**src/rtl/cntr_burst_arb.sv**
```systemverilog
// Round-robin burst sequencer sharing one 4-bit counter between two requesters.
// Owns cnt_en: enables the counter for LEN cycles per grant and tallies carries.
//
//  state | meaning
//  IDLE  | no owner; pick a winner when any req is high
//  RUN   | cnt_en high; remaining counts down, carries accumulate
//  DONE  | one-cycle done pulse to owner; result outputs valid
module cntr_burst_arb #(
    parameter int LEN_W = 8,
    parameter int CAR_W = 5
) (
    input  logic             clk,
    input  logic             rstn,
    input  logic [1:0]       req,
    input  logic [LEN_W-1:0] len0,
    input  logic [LEN_W-1:0] len1,
    input  logic             abort,
    input  logic [3:0]       count,
    input  logic             carry,
    output logic             cnt_en,
    output logic [1:0]       gnt,
    output logic [1:0]       done,
    output logic             aborted,
    output logic [CAR_W-1:0] carries,
    output logic [3:0]       start_cnt
);

    typedef enum logic [1:0] {IDLE, RUN, DONE} state_t;

    state_t           state, state_nxt;
    logic             owner, owner_nxt;
    logic             last_gnt, last_gnt_nxt;
    logic [LEN_W-1:0] remaining, remaining_nxt;
    logic [CAR_W-1:0] carries_nxt;
    logic [3:0]       start_cnt_nxt;
    logic             ab_q, ab_nxt;
    logic             win;
    logic [LEN_W-1:0] win_len;
    logic [1:0]       owner_oh;

    always_ff @(posedge clk or negedge rstn) begin
        if (!rstn) begin
            state     <= IDLE;
            owner     <= 1'b0;
            last_gnt  <= 1'b1;   // pretend requester 1 went last so requester 0 wins a tie
            remaining <= '0;
            carries   <= '0;
            start_cnt <= '0;
            ab_q      <= 1'b0;
        end else begin
            state     <= state_nxt;
            owner     <= owner_nxt;
            last_gnt  <= last_gnt_nxt;
            remaining <= remaining_nxt;
            carries   <= carries_nxt;
            start_cnt <= start_cnt_nxt;
            ab_q      <= ab_nxt;
        end
    end

    always_comb begin
        state_nxt     = state;
        owner_nxt     = owner;
        last_gnt_nxt  = last_gnt;
        remaining_nxt = remaining;
        carries_nxt   = carries;
        start_cnt_nxt = start_cnt;
        ab_nxt        = ab_q;
        win           = (req == 2'b11) ? ~last_gnt : req[1];
        win_len       = win ? len1 : len0;
        case (state)
            IDLE: begin
                if (|req) begin
                    owner_nxt     = win;
                    remaining_nxt = win_len;
                    start_cnt_nxt = count;
                    carries_nxt   = '0;
                    ab_nxt        = 1'b0;
                    state_nxt     = (win_len == '0) ? DONE : RUN;
                end
            end
            RUN: begin
                remaining_nxt = remaining - LEN_W'(1);
                if (carry && (carries != {CAR_W{1'b1}}))
                    carries_nxt = carries + CAR_W'(1);
                if (abort) begin
                    ab_nxt    = 1'b1;
                    state_nxt = DONE;
                end else if (remaining == LEN_W'(1)) begin
                    state_nxt = DONE;
                end
            end
            DONE: begin
                last_gnt_nxt = owner;
                state_nxt    = IDLE;
            end
            default: state_nxt = IDLE;
        endcase
    end

    assign owner_oh = owner ? 2'b10 : 2'b01;
    assign cnt_en   = (state == RUN);
    assign gnt      = (state != IDLE) ? owner_oh : 2'b00;
    assign done     = (state == DONE) ? owner_oh : 2'b00;
    assign aborted  = (state == DONE) && ab_q;

endmodule

```
**config.mk**
```make
export PLATFORM = ihp-sg13g2
export DESIGN_NAME = cntr_burst_arb
export DESIGN_NICKNAME = d
export VERILOG_FILES = /design/src/rtl/cntr_burst_arb.sv
export SDC_FILE = /design/constraint.sdc
export NUM_CORES = 1
export LEC_CHECK = 0
export BUFFER_PORTS_ARGS = -buffer_cell sg13g2_buf_4
export CAP_MARGIN = 5
export CORE_UTILIZATION = 55
export DETAILED_ROUTE_END_ITERATION = 12
export HOLD_SLACK_MARGIN = 0.06
export PLACE_DENSITY = 0.9
export SYNTH_ARGS = -nofsm -noshare
export SYNTH_HDL_FRONTEND = slang
export SYNTH_SLANG_ARGS = --single-unit
```
**constraint.sdc**
```tcl
create_clock -name clk -period 2.73 [get_ports clk]
set_input_delay 0.4095 -clock clk [delete_from_list [all_inputs] [get_ports clk]]
set_output_delay 0.4095 -clock clk [all_outputs]
set_load 0.02 [all_outputs]
```
## Yosys cells after proc, flatten, opt, wreduce, memory -nomap -nowiden

Index checks and enable logic that the tools add are counted.

- RAM bits: 0
- Latch bits: 0
- Register bits: 22
- Memories: 0
- Bits in read-only memories: 0

- Equal/unequal tests: 9
- Muxes and demuxes: 18
- $mul: 0
- Bitwise gates (word level): 1
- Add/subtract/negate cells: 2
- Shift operators: 0
- Div/mod/pow operators: 0
- Order comparisons: 0
- Reductions and logical operators: 12

Operators by type and width:

| operator | count |
|---|---|
| two-way mux 8 bit | 2 |
| case mux 8 bit (2 select lines) | 1 |
| two-way mux 2 bit | 7 |
| two-way mux 5 bit | 2 |
| case mux 5 bit (2 select lines) | 1 |
| == test 8 x 1 -> 1 bit, second input constant | 1 |
| zero test 8 bit | 1 |
| subtractor 8 x 1 -> 8 bit, second input constant | 1 |
| AND reduction 2 bit | 3 |
| AND reduction 3 bit | 2 |
| adder 5 x 1 -> 5 bit, second input constant | 1 |
| != test 5 bit, second input constant | 1 |
| == test 2 bit, second input constant | 2 |
| != test 2 bit, second input constant | 2 |
| case mux 2 bit (2 select lines) | 1 |
| nonzero test 2 bit | 2 |
| two-way mux 1 bit | 3 |
| != test 3 x 2 -> 1 bit, second input constant | 1 |
| == test 2 x 1 -> 1 bit, second input constant | 1 |
| logical AND 1 bit | 2 |
| zero test 2 bit | 1 |
| != test 2 x 1 -> 1 bit, second input constant | 1 |
| case mux 1 bit (2 select lines) | 1 |
| OR reduction 2 bit | 1 |
| NOT 1 bit | 1 |

## Logic depth before layout (Yosys ltp)

Gate-level depths: netlist (run 1).

- Word-level depth: 7
- Mapped depth: 7
- Depth with buffers taken out: 6

## Worst setup path before layout (run 1)

OpenSTA, ideal clock, no wires.

- Path type: input to register
- From: in req[0]
- To: reg remaining[7]
- Slack: 1.660 ns
- Cell stages on the path: 6
- Data arrival time: 0.949 ns
- Path buffers: 1
- Cell sequence: nand2b_2 and2_2 buf_8 mux2_1 a221oi_1 inv_1

- Cells in the longest elaborated chain, start to end: 5

RTL lines:

| what | RTL line | text |
|---|---|---|
| start: declaration | 14 | `input logic [1:0] req,` |
| == test 2 bit | 69 | `win = (req == 2'b11) ? ~last_gnt : req[1];` |
| two-way mux 1 bit | 69 |  |
| two-way mux 8 bit | 70 | `win_len = win ? len1 : len0;` |
| two-way mux 8 bit | 73 | `if (\|req) begin` |
| case mux 8 bit (2 select lines) | 71 | `case (state)` |
| end signal: assignment | 54 | `remaining <= remaining_nxt;` |
| end: declaration | 33 | `logic [LEN_W-1:0] remaining, remaining_nxt;` |

Several ways; a longest one is shown, not always the timed one. The select of a mux whose other input is x is not followed.
A chain may end at the register's enable or synchronous reset.

## Final worst setup path (run 1)

- From: reg state[1]
- To: out done[0]

- Cells in the longest elaborated chain, start to end: 2

RTL lines:

| what | RTL line | text |
|---|---|---|
| start: declaration | 30 | `state_t state, state_nxt;` |
| start signal: assignment | 51 | `state <= state_nxt;` |
| == test 2 bit | 104 | `assign done = (state == DONE) ? owner_oh : 2'b00;` |
| two-way mux 2 bit | 104 |  |
| end: declaration | 22 | `output logic [1:0] done,` |

Every way passes these cells.

==> out/qor.yml, run 1 <==
outcome: "complete, no violations"
drv_cap: 0
fin_cells: 188
netlist.area_leader.share_pct: 47.0
powerDensity_nw_per_um2: 448
metal4_usage_pct: 0.0505
drt_first_iter_violations: 128
synth.cell_area_sq_um: 2290
wl_mm: 5.00
use_metal2_pct: 20.8
drv_fanout: 0
syn_avg_cell_area_sq_um: 16.7
clkLatencyLatePin_ns: 0.19
endpoint_kind: "output pin"
placed_cells: 181
crit_fanout: 8
synth_top_area_cell: "dfrbpq_1"
core_sq_um: 3860
min_to: "last_gnt$_DFFE_PN1P_"
min_delay_path_depth: 2
ios: 41
path_cells: "nor2b_1 > nor2b_1 > buf_4"
drtPass1Iterations: 4
reg2reg_slack_ns: 1.58
rows: 16
fmax_mhz: 748
finalMaxSlewViolations: 0
fillers: 174
post_cts_resize_count: 0
finalCriticalPeriod_ns: 1.34
syn2layout_area_growth_pct: 27.2
required_ns: 2.32
r2r_cells: 6
syn_inst: 137
vias: 1254
holdBufCountCts: 0
overflow: 0
synth.area.top_cells: "dfrbpq_1 (47%), mux2_1 (7.9%), o21ai_1 (6.7%)"
cts_setup_buffers: 0
portBuffers: 40
drc_errors: 0
reg2reg_from: "state[0]$_DFFE_PN0P_"
fin_nets: 214
grt_setup_unrepaired: "no"
dieWidth_microns: 99.6
setup_viol: 0
cts_tree: "done"
placed_cell_area_sq_um: 2860
die_area_sq_um: 9910
antenna_found_initial: 0
max_stage_delay_ns: 0.28
wl_per_cell_microns: 26.6
globalplace.congestion: 0.585
num_antenna_cells: 0
clock_skew_ns: 0.00622
clk_path_buf_depth: 2
final_area_sq_um: 2920
timing.slew.headroom_pct: 88.8
ys_ff_latch: 22
worst_pin_slew_ns: 0.280
syn_nets: 163
critPathLaunchType: "register"
drtAntennaViolNets: 0
hp-start: "last_gnt$_DFFE_PN1P_"
arrival_ns: 0.93
cp-startpoint: "state[1]$_DFFE_PN0P_"
grt_pass1_wl_mm: 8.14
fin_setup_tns_ns: 0
gr-max-usage-layer: "Metal2"
critPathSlowestCell: "dfrbpq_1"
max-vdd-ir-drop_mv: 5.44
cp_common_cell: "nor2b_1"
grt_pass1_vias: 1250
hold_viol: 0
layout-drive-gt1-share_pct: 27.1
numCtsBuffers: 5
grtUsagemetal3_pct: 11.5
yosysSeqAreaShare_pct: 47.0
track_usage_pct: 7.81
clk_pin_slew_ns: 0.06
grt_max_degree: 9
taps: 0
h-tree-depth: 2
clockRootBuffer: "buf_2"
hold_path.class: "register to register"
via_per_inst: 6.67
yosysWarnings: 1
ys_types: 29
synth_flop_cell: "dfrbpq_1"
die_h_microns: 99.6
total_leakage_power_nw: 79.8
reg2reg_to: "carries[2]$_DFFE_PN0P_"
dpl.hpwl_mm: 4.13
crit_type: "register to output pin"
finish.utilization_pct: 75.5
initial_core_util_pct: 59.4
clock-sinks: 22
post-route-period-util_pct: 49.0
[cell usage in the layout, fill, tap and decap left out]
cell	netlist	routed
buf_4	1	40
dfrbpq_1	22	22
o21ai_1	17	17
nor2_1	11	11
inv_1	8	10
mux2_1	10	10
a21oi_1	9	9
nor4_1	9	9
nand2_1	8	8
buf_1	0	8
a22oi_1	5	5
nand3_1	5	5
buf_2	1	5
nor2b_1	4	4
nand4_1	4	4
nand2b_1	3	3
nand3b_1	3	3
and2_1	2	2
nor3_2	2	2
a221oi_1	2	2
and4_1	1	1
nor2_2	1	1
nand2b_2	1	1
and2_2	1	1
or4_1	1	1
nor4_2	1	1
or3_1	1	1
or2_1	1	1
a21o_1	1	1
[metrics by stage]
step	setup slack [ns]	hold slack, ns	power, mW
4_1_cts	1.38	0.310	1.31
6_report	1.39	0.312	1.31
2_1_floorplan	1.66	0.261	1.03
3_5_place_dp	1.37	0.293	1.21
5_1_grt	1.31	0.328	1.39
3_3_place_gp	1.43	0.291	1.19
[worst max-delay path: cells and delay by family (launching register included)]
family,cells,cell delay (ns)
and+or+nand+nor,2,0.34
DFF,1,0.28
buffers and inverters,1,0.11
[cells by family after synthesis]
group                  count (synthesis)  share of synthesized area, %
AND/OR/NAND/NOR                       59                          25.6
AO/OA/AOI/OAI                         34                          14.5
flip-flops                            22                          47.0
buffers and inverters                 12                          4.99
multiplexers                          10                          7.92
[area by class of cell]
type,instances,area (sq um),share of cell area [%]
multi-input cells,103,1100,37.7
flip-flops and latches,22,1080,37.0
repair buffers,48,639,21.9
clock buffers,5,45.4,1.56
inverters,8,43.5,1.49
clock inverters,2,10.9,0.373
[routing by layer]
metal / up-vias / routed length, microns
Metal5: - / 0
Metal1: 620 / -
Metal4: 0 / 343
Metal3: 80 / 2170
Metal2: 554 / 2490
[registers in the layout, summed over array words and instances (netlist names)]
signal     count
last_gnt       1
start_cnt      4
carries        5
owner          1
ab_q           1
state          2
remaining      8
[worst max path at each step]
stage                                          end  slack [ns]  depth (start not counted)
after floorplan           remaining[7]$_DFFE_PN0P_        1.66                          6
final                                      done[0]        1.39                          3
after CTS                                  done[0]        1.38                          3
after global placement    remaining[1]$_DFFE_PN0P_        1.43                          7
after detailed placement  remaining[7]$_DFFE_PN0P_        1.37                          7
after global routing                       done[0]        1.31                          3
[where the power goes]
group          internal [mW]  total (mW)  switching, mW
sequential             0.622       0.715         0.0934
combinational          0.232       0.488          0.256
clock                 0.0387       0.103         0.0645
[cell usage after synthesis (2+ instances only)]
master / count
a21oi_1: 9
a221oi_1: 2
a22oi_1: 5
and2_1: 2
buf_8: 2
dfrbpq_1: 22
inv_1: 8
mux2_1: 10
nand2_1: 8
nand2b_1: 3
nand3_1: 5
nand3b_1: 3
nand4_1: 4
nor2_1: 11
nor2b_1: 4
nor3_2: 2
nor4_1: 9
o21ai_1: 17
Power figures use the tool's default switching activity.
==> run 2, diff against run 1 <==
Settings changed: CORE_UTILIZATION 55 to 52, PLACE_DENSITY 0.9 to 0.85.
Clock period 2.73 ns to 1.3 ns, I/O delays scaled along.
==> run 2 against run 1 <==
  * Core utilization shrank 5.9 points
  * Combinational power increased by 110%
  * Global-route usage decreased by 0.54 points
  * Cell count up 1.6%
  * Clock power rose by 120%
  * Die area grew 3.7%
  * Design area increased by 0.87%
  * Sequential share of layout area is 0.20 points lower
  * Largest cell class unchanged
==> out/qor.yml, run 2 (synthesized netlist as in run 1, its figures left out) <==
outcome: "complete, no violations"
worst_pin_slew_ns: 0.316
initial_core_util_pct: 54.2
clkLatencyLatePin_ns: 0.20
via_per_inst: 6.48
drtPass1Iterations: 4
layout-drive-gt1-share_pct: 27.7
taps: 0
clock-sinks: 22
critPathLaunchType: "register"
dpl.hpwl_mm: 4.07
drt_first_iter_violations: 81
finalCriticalPeriod_ns: 1.14
cp_num_buf_inv: 3
wl_per_cell_microns: 26.2
dieWidth_microns: 101
die_h_microns: 101
endpoint_kind: "output pin"
num_antenna_cells: 0
drtAntennaViolNets: 0
timing.slew.headroom_pct: 87.4
arrival_ns: 0.95
cts_tree: "done"
crit_type: "register to output pin"
crit_fanout: 8
overflow: 0
globalplace.congestion: 0.592
final_area_sq_um: 2940
grt_max_degree: 9
clockRootBuffer: "buf_2"
grt_pass1_vias: 1297
grt_pass1_wl_mm: 8.34
track_usage_pct: 7.27
post_cts_resize_count: 0
setup_viol: 0
placed_cell_area_sq_um: 2880
h-tree-depth: 2
top_register: "remaining"
largest_reg_flops: 8
numCtsBuffers: 5
grt_setup_unrepaired: "no"
vias: 1237
hold_path.class: "primary input to register"
antenna_found_initial: 0
path_cells: "nand2b_1 > inv_1 > buf_1 > buf_4"
die_area_sq_um: 10300
wl_mm: 5.00
powerDensity_nw_per_um2: 940
max_stage_delay_ns: 0.24
mostFrequentLayoutCells: "buf_4 (40), dfrbpq_1 (20), o21ai_1 (17)"
top_regs: "remaining (8), carries (5), start_cnt (4)"
drv_fanout: 0
cpLargestDelayFamily: "buffers and inverters"
required_ns: 1.11
rows: 17
core_sq_um: 4230
fmax_mhz: 875
holdBufCountCts: 0
clk_pin_slew_ns: 0.07
critPathSlowestCell: "dfrbpq_2"
fillers: 208
fin_setup_tns_ns: 0
portBuffers: 40
clock_skew_ns: 0.00710
post-route-period-util_pct: 87.9
syn2layout_area_growth_pct: 28.3
drv_cap: 0
cts_setup_buffers: 0
finalMaxSlewViolations: 0
clk_path_buf_depth: 2
drc_errors: 0
hold_viol: 0
layout_commonest_cell: "buf_4"
ios: 41
total_leakage_power_nw: 99.7
max-vdd-ir-drop_mv: 7.86
fin_nets: 217
[run 2: cell types whose count changed in the layout (fill, tap and decap cells not counted)]
cell,before,now
buf_1,8,11
dfrbpq_2,0,2
dfrbpq_1,22,20
[run 2: power by group]
group	internal [mW]	switching, mW
clock network	0.0816	0.141
registers	1.31	0.197
logic	0.497	0.537
total	1.89	0.875
[run 2: path summary, 6_finish.rpt]
path	startpoint	slack (ns)	endpoint	cells past startpoint
min in group asynchronous	rstn	0.20	start_cnt[0]$_DFFE_PN0P_	1
setup reg to reg	last_gnt$_DFFE_PN1P_	0.25	remaining[5]$_DFFE_PN0P_	6
setup / recovery	state[1]$_DFFE_PN0P_	0.16	cnt_en	4
hold reg to reg	ab_q$_DFFE_PN0P_	0.30	ab_q$_DFFE_PN0P_	2
max in group asynchronous	rstn	0.82	remaining[6]$_DFFE_PN0P_	2
hold / removal	abort	0.18	ab_q$_DFFE_PN0P_	3
[run 2: worst register-to-register path: cells and delay by family (launching register included)]
kind,cells,stage delay (ns)
compound gates,2,0.16
mux,1,0.18
buf+inv,1,0.15
simple gates,2,0.26
flops,1,0.20
[run 2: through the flow]
| stage | utilization [%] | total power [mW] | worst slack [ns] | hold WS [ns] | cells |
|---|---|---|---|---|---|
| after detailed placement | 68.2 | 2.55 | 0.221 | 0.276 | 184 |
| final | 69.6 | 2.76 | 0.157 | 0.181 | 191 |
| after global placement | 68.2 | 2.50 | 0.258 | 0.280 | 184 |
| after global routing | 69.6 | 2.94 | 0.0379 | 0.155 | 191 |
| after CTS | 69.5 | 2.77 | 0.0861 | 0.167 | 191 |
| after floorplan | - | 2.15 | 0.375 | 0.261 | 137 |
[run 2: metal layers]
| layer | part of all wire (%) | up-vias | global-route usage [%] | wire, microns |
|---|---|---|---|---|
| Metal4 | 4.3 | 0 | 0 | 213 |
| Metal2 | 51 | 564 | 19.3 | 2530 |
| Metal3 | 45 | 42 | 10.9 | 2260 |
| Metal5 | 0 | - | 0 | 0 |
| Metal1 | - | 631 | - | - |
[run 2: area by class of cell]
| type | instances | area (sq um) | share of cell area, % |
|---|---|---|---|
| clock buffers | 5 | 45.4 | 1.54 |
| repair buffers | 51 | 660 | 22.5 |
| multi-input cells | 103 | 1100 | 37.4 |
| inverters | 8 | 43.5 | 1.48 |
| clock inverters | 2 | 10.9 | 0.370 |
| flip-flops and latches | 22 | 1080 | 36.8 |
